===== src/rtl/enc_pkg.sv =====
// Shared constants and helpers for the one-hot / priority encoder pipeline.
package enc_pkg;

   localparam int ENC_MODE_STRICT = 0;
   localparam int ENC_MODE_PRIO   = 1;

   // Index width never drops below one bit, even for a two-line encoder.
   function automatic int clog2_min1(input int n);
      return (n <= 2) ? 1 : $clog2(n);
   endfunction

endpackage


===== src/rtl/enc_core.sv =====
// Combinational N-to-log2(N) encoder: strict one-hot or MSB-priority decoding
// with an error flag for inputs that are illegal in the selected mode.
module enc_core
   import enc_pkg::*;
#(
   parameter  int N    = 8,
   parameter  int MODE = ENC_MODE_STRICT,
   localparam int IW   = clog2_min1(N)
) (
   input  logic [N-1:0]  in_data,
   output logic [IW-1:0] idx,
   output logic          err
);

   logic [IW-1:0] hi_pos;
   logic          any_set;
   logic          multi_set;

   always_comb begin
      // NOTE: every variable gets a default first so no path through this block can infer a latch.
      hi_pos    = '0;
      any_set   = 1'b0;
      multi_set = 1'b0;
      idx       = '0;
      err       = 1'b1;

      // Ascending scan: the last set bit seen is the highest one.
      for (int i = 0; i < N; i++) begin
         if (in_data[i]) begin
            multi_set = multi_set | any_set;
            any_set   = 1'b1;
            hi_pos    = IW'(i);
         end
      end

      if (MODE == ENC_MODE_PRIO) begin
         if (any_set) begin
            idx = hi_pos;
            err = 1'b0;
         end
      end else if (any_set && !multi_set) begin
         idx = hi_pos;
         err = 1'b0;
      end
   end

endmodule


===== src/rtl/onehot_encoder_pipe.sv =====
// Registered encoder with valid/ready on both sides and one output register.
// Build option: define ENC_ERR_CNT_EN to include the saturating error counter.
module onehot_encoder_pipe
   import enc_pkg::*;
#(
   parameter  int N    = 8,
   parameter  int MODE = ENC_MODE_STRICT,
   parameter  int CW   = 8,
   localparam int IW   = clog2_min1(N)
) (
   input  logic          clk,
   input  logic          rst_n,
   input  logic [N-1:0]  in_data,
   input  logic          in_valid,
   output logic          in_ready,
   output logic [IW-1:0] out_idx,
   output logic          out_err,
   output logic          out_valid,
   input  logic          out_ready,
   input  logic          err_clr,
   output logic [CW-1:0] err_cnt
);

   logic [IW-1:0] core_idx;
   logic          core_err;
   logic          in_xfer;

   enc_core #(
      .N    (N),
      .MODE (MODE)
   ) u_core (
      .in_data (in_data),
      .idx     (core_idx),
      .err     (core_err)
   );

   // No skid buffer: accept only when the register is empty or draining now.
   assign in_ready = !out_valid || out_ready;
   assign in_xfer  = in_valid && in_ready;

   always_ff @(posedge clk or negedge rst_n) begin
      // NOTE: sequential state uses non-blocking assignments so every flop samples pre-edge values.
      if (!rst_n) begin
         out_valid <= 1'b0;
         out_idx   <= '0;
         out_err   <= 1'b0;
      end else if (in_xfer) begin
         out_valid <= 1'b1;
         out_idx   <= core_idx;
         out_err   <= core_err;
      end else if (out_ready) begin
         out_valid <= 1'b0;
      end
   end

`ifdef ENC_ERR_CNT_EN
   logic [CW-1:0] cnt_q;

   // Clear has priority over a coincident increment.
   always_ff @(posedge clk or negedge rst_n) begin
      if (!rst_n) begin
         cnt_q <= '0;
      end else if (err_clr) begin
         cnt_q <= '0;
      end else if (in_xfer && core_err && (cnt_q != {CW{1'b1}})) begin
         cnt_q <= cnt_q + 1'b1;
      end
   end

   assign err_cnt = cnt_q;
`else
   logic unused_err_clr;

   assign unused_err_clr = err_clr;
   assign err_cnt        = '0;
`endif

endmodule


===== config.mk =====
export PLATFORM = ihp-sg13g2
export DESIGN_NAME = onehot_encoder_pipe
export DESIGN_NICKNAME = d
export VERILOG_FILES = /design/src/rtl/enc_pkg.sv /design/src/rtl/enc_core.sv /design/src/rtl/onehot_encoder_pipe.sv
export SDC_FILE = /design/constraint.sdc
export NUM_CORES = 1
export LEC_CHECK = 0
export BUFFER_PORTS_ARGS = -buffer_cell sg13g2_buf_2
export CAP_MARGIN = 15
export CORE_AREA = 20 20 83 86
export DETAILED_ROUTE_END_ITERATION = 10
export DIE_AREA = 0 0 103 106
export GPL_TIMING_DRIVEN = 0
export PLACE_DENSITY = 0.39
export SYNTH_ARGS = -nofsm -noshare
export SYNTH_HDL_FRONTEND = slang
export SYNTH_SLANG_ARGS = --single-unit

===== constraint.sdc =====
create_clock -name clk -period 1.65 [get_ports clk]
set_clock_uncertainty 0.05 [all_clocks]
set_input_delay 0.33 -clock clk [delete_from_list [all_inputs] [get_ports clk]]
set_output_delay 0.33 -clock clk [all_outputs]
set_load 0.1 [all_outputs]

==> results.md, run 1 <==
- Worst hold-check path type: register to register
- Syn avg cell area: 13.5 sq um
- CP required: 1270 ps
- Top cells by area, synth: dfrbpq_1 (35%), a21oi_1 (14%), buf_1 (8.3%)
- Leak Pwr: 176 nW
- CTS Hold Bufs: 0
- Worst-path fanout max: 4
- Root Buffer: buf_2
- Total Routing Usage GR: 2.25%
- Setup TNS: 0 ps
- # fillers: 287
- DR WL Metal4: 0 um
- DR WL/cell: 20.9 um
- Min Clock Period, post-route: 1100 ps
- DRT iter0 DRCs: 3
- YS warnings: 1
- Post-DR vias/cell: 4.96
- Yosys top cell by area: dfrbpq_1
- CTS tree: built
- Synthesized area: 702 sq um
- Final hold vios: 0
- Flop2flop setup slack: 830 ps
- Worst Hold Path EP: out_idx[0]
- Vias in the first global route: 445
- Reg2Reg Launch Point: out_valid
- Fraction of final layout cells sized beyond drive strength 1: 30.0%
- Worst path arrival time: 720 ps
- Sequential area share after synthesis: 34.9%
- CTS buffer count: 3
- Largest net degree at the start of global routing: 7
- Total Routed Length: 1670 um
- Floorplan row count: 16
- Worst reg-to-reg path cell count: 5
- Worst setup SP type: input pin
- Final Net Count: 94
- Clk sink count: 5
- Setup violations, final: 0
- Worst r2r dst: out_idx[2]
- Initial antenna violation count: 0
- Outcome: finished clean
- Seq cells post-synth: 5
- Core Region: 0.00377 sq mm
- # DRC: 0
- Sequential Area: 247 sq um
- Total number of vias: 397
- CTS max path bufs: 2
- Max-fanout violation count: 0
- Main synth FF type: dfrbpq_1
- Port bufs: 17
- Multi-input gate area: 386 sq um
- Hold WS: 262 ps
- Most numerous cell in the Yosys netlist: a21oi_1
- Pre-antenna DRT Iters: 2
- Unrepaired setup endpoints after global routing: no
- Metal3 wire len: 852 um
- Worst hold path stage count: 2
- Antenna Cells: 0
- Die area: 0.0109 sq mm
- Synth Instances: 52
- Die height: 106 um
- Num ports: 27
- Placer Congestion: 0.527
- Final slew viol count: 0
- Period utilization: 66.9%
- Congestion Overflow GR: 0
- PostCTS Resize Cnt: 0
- Worst-Margin Slew: 216 ps
- Synth top area share: 34.9%
- DRT antenna net count: 0
- Post-synth top cells: a21oi_1 (11), buf_1 (8), dfrbpq_1 (5), o21ai_1 (5), nand2b_1 (4)
- MaxCap Viol Count: 0
- Tap cells: 0
- Syn-to-layout area delta: 34.1%
- Max-slew headroom: 91.4%
- Worst-Skew Late Latency: 140 ps
- Fmax: 906 MHz
- Initial Utilization: 18.6%
- Netlist cell types: 19
- Peak supply drop: 1860 uV
- Die extent in x: 103 um
- Detailed placement HPWL: 1470 um
- CTS H-tree depth: 1
- Crit end category: output pin
- First-pass GRT wire length: 2610 um
- Post CTS Setup Buffer Count: 0
- Clk pin slew, worst setup/hold paths: 40 ps
- Power Density: 409 mW/mm^2
- Metal2 WL: 817 um
- Critical path type: input pin to output pin
- Hold_sp: out_idx[0]
-- power by group --
part | switching, W | internal [W]
registers | 0.00000353 | 0.000174
logic | 0.000109 | 0.0000301
clock network | 0.0000314 | 0.0000375
total | 0.000144 | 0.000241
-- layer usage --
layer   track usage, %  up-vias  share of wire (%)
Metal5               0        -                  0
Metal4               0        0                  0
Metal3            4.31        0                 51
Metal2            4.74      169                 49
Metal1               -      228                  -
-- area by class of cell --
type                       count  area share, %
inverter                       1          0.578
sequential                     5           26.2
timing repair buffer          17           16.4
multi-input combinational     37           41.0
clock buffer                   3           2.89
tie                            8           6.17
buffer                         8           6.17
clock inverter                 1          0.578
-- flip-flops by register name, summed over array words and instances, names as in the netlist --
register	cells
out_err	1
out_valid	1
out_idx	3
-- logic make-up (layout without fill, tap and decap cells) --
family / after synthesis / in the layout / share of synthesized area [%]
buf+inv: 9 / 30 / 9.04
xor+xnor: 2 / 2 / 4.13
mux: 1 / 1 / 2.58
flops: 5 / 5 / 34.9
compound gates: 19 / 19 / 25.8
other cells: 1 / 8 / 1.03
simple gates: 15 / 15 / 22.5
-- worst max path at each step --
stage / start / end / slack [ps]
4_1_cts: out_ready / in_ready / 550
3_3_place_gp: in_data[3] / out_err / 460
5_1_grt: out_ready / in_ready / 530
2_1_floorplan: out_valid / out_idx[0] / 160
6_report: out_ready / in_ready / 550
3_5_place_dp: in_data[1] / out_err / 480
-- stage by stage --
| step | util, % | setup slack (ps) | instances | instance area (sq um) | power, W |
|---|---|---|---|---|---|
| global route | 25.0 | 529 | 80 | 942 | 0.000404 |
| detailed placement | 24.1 | 484 | 76 | 909 | 0.000318 |
| global placement | 24.1 | 458 | 76 | 909 | 0.000318 |
| CTS | 25.0 | 551 | 80 | 942 | 0.000388 |
| finish | 25.0 | 547 | 80 | 942 | 0.000385 |
| floorplan | - | 163 | 59 | 755 | 0.000285 |
-- critical path, stage by stage --
cell,delay (ps)
buf_2,60
nand2b_1,120
buf_2,220
-- cells in the final DEF (no fill, tap or decap) --
cell / instances
a21o_1: 2
dfrbpq_2: 1
mux2_1: 1
a21oi_1: 11
nand2b_1: 4
o21ai_1: 5
xnor2_1: 1
buf_2: 20
buf_1: 8
a22oi_1: 1
nor3_1: 1
tielo: 8
nor2b_1: 2
dfrbpq_1: 4
xor2_1: 1
nor2_2: 1
nor2_1: 2
inv_1: 2
and2_1: 2
nand2_1: 1
nor4_2: 2
Note: power is estimated with default switching activity, not from simulation.
==> run 2, diff against run 1 <==
Settings changed: PLACE_DENSITY 0.39 to 0.41.
Clock period 1.65 ns to 1 ns, I/O delays scaled along.
==> run 2 against run 1 <==
Cell count unchanged; clock-buffer cell count unchanged; non-clock buffer count unchanged; via count decreased by 5.8%; design area increased by 0.39%; register-to-register slack got worse by 590 ps; utilization increased by 0.096 points.
==> results.md, run 2 (synthesis results as in run 1) <==
- Outcome: finished clean
- Worst-Skew Late Latency: 140 ps (about the same)
- Worst hold-check path type: input pin to register
- Peak supply drop: 2350 uV (+27%)
- Post-DR vias/cell: 4.68 (-5.8%)
- Clk sink count: 5 (unchanged)
- Num ports: 27 (unchanged)
- Total number of vias: 374 (-5.8%)
- Most frequent cells in the layout: buf_2 (20), a21oi_1 (11), buf_1 (8), tielo (8), o21ai_1 (5)
- Die height: 106 um (unchanged)
- Multi-input gate area: 390 sq um (+0.94%)
- CTS buffer count: 3 (unchanged)
- Final slew viol count: 0 (unchanged)
- CP required: 750 ps (-520 ps)
- Largest regs: out_idx (3), out_err (1), out_valid (1)
- Min Clock Period, post-route: 916 ps
- Pre-antenna DRT Iters: 2 (unchanged)
- Worst reg-to-reg path cell count: 5 (unchanged)
- Final Util: 25.0% (+0.096 points)
- Leak Pwr: 177 nW (+0.28%)
- Period utilization: 91.6%
- CTS Hold Bufs: 0 (unchanged)
- First-pass GRT wire length: 2640 um (+1.4%)
- MaxCap Viol Count: 0 (unchanged)
- Sequential Area: 247 sq um (unchanged)
- Max-fanout violation count: 0 (unchanged)
- Power Density: 671 mW/mm^2 (+64%)
- CTS H-tree depth: 1 (unchanged)
- Initial antenna violation count: 0 (unchanged)
- Detailed placement HPWL: 1470 um (-0.12%)
- PostCTS Resize Cnt: 0 (unchanged)
- DRT antenna net count: 0 (unchanged)
- Die area: 0.0109 sq mm (unchanged)
- Max reg flops: 3 (unchanged)
- Largest reg by FF count: out_idx
- Core Region: 0.00377 sq mm (unchanged)
- Reg2Reg Launch Point: out_valid
- Critical path type: register to output pin
- Setup violations, final: 0 (unchanged)
- Worst setup SP type: register
- CP peak stage delay: 220 ps (about the same)
- Syn-to-layout area delta: 34.6%
- Family with the most delay on the worst path: buffers and inverters
- Clk pin slew, worst setup/hold paths: 40 ps (about the same)
- Setup crit start: out_valid
- Total Routing Usage GR: 2.29% (+0.039 points)
- Final hold vios: 0 (unchanged)
- Unrepaired setup endpoints after global routing: no
- Fraction of final layout cells sized beyond drive strength 1: 31.3% (+1.3 points)
- Crit path buffers/inverters: 1 (-1)
- Worst-Margin Slew: 218 ps (+1.74 ps)
- Worst-path fanout max: 4 (unchanged)
- Worst path arrival time: 670 ps (-50 ps)
- # fillers: 285 (-0.70%)
- DR WL/cell: 21.1 um (+0.96%)
- Crit path cell chain: nand2b_1 -> buf_2
- Tap cells: 0 (unchanged)
- Antenna Cells: 0 (unchanged)
- Placer Congestion: 0.541 (+2.8%)
- Port bufs: 17 (unchanged)
- Levels on crit path: 2 (-1)
- Worst r2r dst: out_idx[1]
- Fmax: 1090 MHz
- Post CTS Setup Buffer Count: 0 (unchanged)
- Critical Path Slowest Stage Cell: buf_2
- Floorplan row count: 16 (unchanged)
- Root Buffer: buf_2
- Largest net degree at the start of global routing: 7 (unchanged)
- Die extent in x: 103 um (unchanged)
- DRT iter0 DRCs: 17 (+14)
- Most common cell after layout, fill and taps aside: buf_2
- Max-slew headroom: 91.3% (about the same)
- CTS max path bufs: 2 (unchanged)
- Final Net Count: 94 (unchanged)
- Congestion Overflow GR: 0 (unchanged)
- # DRC: 0 (unchanged)
- Setup TNS: 0 ps (unchanged)
- CTS tree: built
- Vias in the first global route: 418 (-6.1%)
- Crit end category: output pin
- Worst setup path endpoint: in_ready
- Initial Utilization: 18.6% (unchanged)
- Flop2flop setup slack: 240 ps (-590 ps)
- Total Routed Length: 1690 um (+0.96%)
## run 2: worst reg2reg max path: cells and delay by family, from the launching register on
family | cells | stage delay (ps)
AO/OA/AOI/OAI | 3 | 210
flip-flops | 1 | 190
AND/OR/NAND/NOR | 2 | 190
## run 2: cell type report
cell class / instances / area share (%)
Sequential cell: 5 / 26.1
Buffer: 8 / 6.14
Timing Repair Buffer: 17 / 16.3
Clock buffer: 3 / 2.88
Inverter: 1 / 0.576
Multi-Input combinational cell: 37 / 41.3
Clock inverter: 1 / 0.576
Tie cell: 8 / 6.14
## run 2: per-layer routing
layer	vias up	wire (um)	GRT usage [%]
Metal1	224	-	-
Metal2	150	932	5.66
Metal3	0	753	3.79
Metal4	0	0	0
Metal5	-	0	0
## run 2: metrics by stage
step | setup slack (ps) | std cells | total power (W) | area (sq um) | hold WS [ps]
6_report | 83.6 | 80 | 0.000634 | 945 | 178
5_1_grt | 31.7 | 80 | 0.000661 | 945 | 177
4_1_cts | 77.5 | 80 | 0.000639 | 945 | 175
3_5_place_dp | -37.0 | 76 | 0.000525 | 913 | 259
3_3_place_gp | -58.9 | 76 | 0.000525 | 913 | 255
2_1_floorplan | -437 | 59 | 0.000471 | 758 | 247
## run 2: worst min path at each step
stage	from	end	slack, ps	cells after the start
2_1_floorplan	rst_n	out_err	250	0
3_3_place_gp	out_idx[0]	out_idx[0]	250	2
3_5_place_dp	out_idx[0]	out_idx[0]	260	2
4_1_cts	in_valid	out_valid	180	2
5_1_grt	in_valid	out_valid	180	2
6_report	in_valid	out_valid	180	2
## run 2: power breakdown
part / total, W / internal (W) / switching, W
clock network: 0.000112 / 0.0000618 / 0.0000499
registers: 0.000293 / 0.000287 / 0.00000583
logic: 0.000230 / 0.0000499 / 0.000180
total: 0.000634 / 0.000398 / 0.000236
==> run 3, diff against run 2 <==
Settings changed: CTS_BUF_LIST set to sg13g2_buf_8.
Clock period 1 ns to 0.8 ns, I/O delays scaled along.
==> run 3 against run 2 <==
The flow now finishes with violations (setup timing); design area up 21%; sequential power up 25%; hold slack got worse by 11 ps; register-to-register slack lost 180 ps; via count grew 4.0%; global-route usage increased by 0.077 points; critical path depth rose by 5; power up 66%; combinational power increased by 40%; wire length grew 3.9%; critical endpoint is now out_err; largest power group unchanged.
==> results.md, run 3 (synthesis results as in run 1) <==
- Outcome: finished with violations
- Failing checks: setup timing
- Period utilization: 107%
- Max-slew headroom: 91.3% (unchanged)
- Core Region: 0.00377 sq mm (unchanged)
- Initial Utilization: 18.6% (unchanged)
- Most frequent cells in the layout: buf_2 (13), buf_1 (12), a21oi_1 (11)
- Die height: 106 um (unchanged)
- Leak Pwr: 170 nW (-3.9%)
- CTS buffer count: 3 (unchanged)
- Clk sink count: 5 (unchanged)
- Hold_sp: in_valid
- Root Buffer: buf_8
- CP required: 750 ps (about the same)
- Flop2flop setup slack: 60 ps (-180 ps)
- Seq pwr share: 34.9% (-11 points)
- Largest net degree at the start of global routing: 7 (unchanged)
- Worst-Skew Late Latency: 120 ps (-20 ps)
- Worst setup SP type: input pin
- Fin area: 0.00115 sq mm (+21%)
- # DRC: 0 (unchanged)
- CTS H-tree depth: 1 (unchanged)
- Final hold vios: 0 (unchanged)
- CTS tree: built
- Setup crit start: in_data[7]
- NetSw: 0.000319 W (+35%)
- Initial antenna violation count: 0 (unchanged)
- Worst reg-to-reg path cell count: 3 (-2)
- Placed Area: 913 sq um (unchanged)
- Total number of vias: 389 (+4.0%)
- Max reg flops: 3 (unchanged)
- Final Net Count: 98 (+4.3%)
- Fmax: 1170 MHz
- Post-DR vias/cell: 4.63 (-0.94%)
- Reg2Reg Launch Point: out_valid
- Largest reg by FF count: out_idx
- Total Routed Length: 1750 um (+3.9%)
- Worst-Margin Slew: 218 ps (-0.000238 ps)
- Worst Hold Path EP: out_valid
- Largest regs: out_idx (3), out_err (1), out_valid (1)
- Final Util: 30.4% (+5.4 points)
- Setup TNS: -110 ps (-110 ps)
- Floorplan row count: 16 (unchanged)
- Worst path arrival time: 800 ps (+130 ps)
- DRT antenna net count: 0 (unchanged)
- Die area: 0.0109 sq mm (unchanged)
- Dpl cells: 76 (unchanged)
- DRT iter0 DRCs: 24 (+7)
- Die extent in x: 103 um (unchanged)
- Worst hold path stage count: 2 (unchanged)
- Final slew viol count: 0 (unchanged)
- Fin cells: 84 (+5.0%)
- Crit end category: register
- CTS max path bufs: 2 (unchanged)
- Comb power frac: 30.6% (-5.6 points)
- Vias in the first global route: 438 (+4.8%)
- Setup violations, final: 4 (+4)
- Antenna Cells: 0 (unchanged)
- Congestion Overflow GR: 0 (unchanged)
- Unrepaired setup endpoints after global routing: yes
- Fraction of final layout cells sized beyond drive strength 1: 32.1% (+0.89 points)
- Most common cell after layout, fill and taps aside: buf_2
- Switching Fraction: 30.3% (-6.8 points)
- First-pass GRT wire length: 2740 um (+3.8%)
- Worst hold-check path type: input pin to register
- DR WL/cell: 20.8 um (-1.0%)
- Detailed placement HPWL: 1470 um (unchanged)
- Min Clock Period, post-route: 855 ps
- Port bufs: 17 (unchanged)
- Syn-to-layout area delta: 63.6%
- Worst-path fanout max: 5 (+1)
- Peak supply drop: 5690 uV (+140%)
- Pint: 0.000733 W (+84%)
- Max-fanout violation count: 0 (unchanged)
- Critical path type: input pin to register
- Num ports: 27 (unchanged)
- Placer Congestion: 0.541 (unchanged)
- Total Routing Usage GR: 2.37% (+0.077 points)
- Worst r2r dst: out_err
- Tap cells: 0 (unchanged)
- Clk pin slew, worst setup/hold paths: 20 ps (-20 ps)
- MaxCap Viol Count: 0 (unchanged)
- Power Density: 916 mW/mm^2 (+36%)
- Pre-antenna DRT Iters: 4 (+2)
- Clock power frac: 34.4% (+17 points)
- Final worst setup slack: -55.0 ps (-139 ps)
-- run 3: cell count changes in the layout (fill, tap and decap cells not counted) --
cell	change
nand2b_1	-1
buf_2	-7
nand2b_2	+1
buf_1	+4
a21o_1	-1
a21o_2	+1
buf_16	+3
buf_8	+4
-- run 3: worst max-delay path by stage --
stage | endpoint | slack (ps) | depth (start not counted)
floorplan | out_err | -640 | 3
global placement | out_err | -220 | 6
detailed placement | out_err | -200 | 6
CTS | out_err | -70 | 6
global route | out_err | -120 | 6
finish | out_err | -60 | 7
-- run 3: final cells by class --
cell class	count	area (sq um)
Buffer	8	58.1
Clock buffer	3	70.8
Clock inverter	1	5.44
Fill cell	271	2630
Inverter	1	5.44
Multi-Input combinational cell	37	397
Sequential cell	5	247
Tie cell	8	58.1
Timing Repair Buffer	21	307
-- run 3: critical path, cell delays in order --
cell	delay (ps)
buf_16	50
buf_1	60
xor2_1	100
o21ai_1	60
nand2b_1	80
a21o_2	170
mux2_1	120
-- run 3: what timing repair did --
item / 4_1_cts / 5_1_grt
hold buffers: 0 / 0
setup endpoints to repair: 5 / 5
setup buffers: 3 / 1
gates resized for setup: 7 / 5
pin swaps: 5 / 5
-- run 3: through the flow --
stage	power, W	hold slack [ps]	setup WS [ps]
finish	0.00105	167	-55.0
global route	0.00109	183	-119
CTS	0.00104	166	-71.9
detailed placement	0.000657	259	-197
global placement	0.000657	255	-219
floorplan	0.000589	207	-637
-- run 3: power by group through the flow --
stage	Combinational (W)	Sequential (W)	Clock, W
finish	0.000322	0.000367	0.000362
floorplan	0.000139	0.000450	0
CTS	0.000308	0.000367	0.000368
global placement	0.000288	0.000369	0
detailed placement	0.000287	0.000369	0
global route	0.000341	0.000369	0.000382
-- run 3: per-layer routing --
layer,track usage (%),up-vias,wire [um]
Metal3,3.95,2,777
Metal4,0,0,4
Metal2,5.79,152,968
Metal5,0,-,0
Metal1,-,235,-
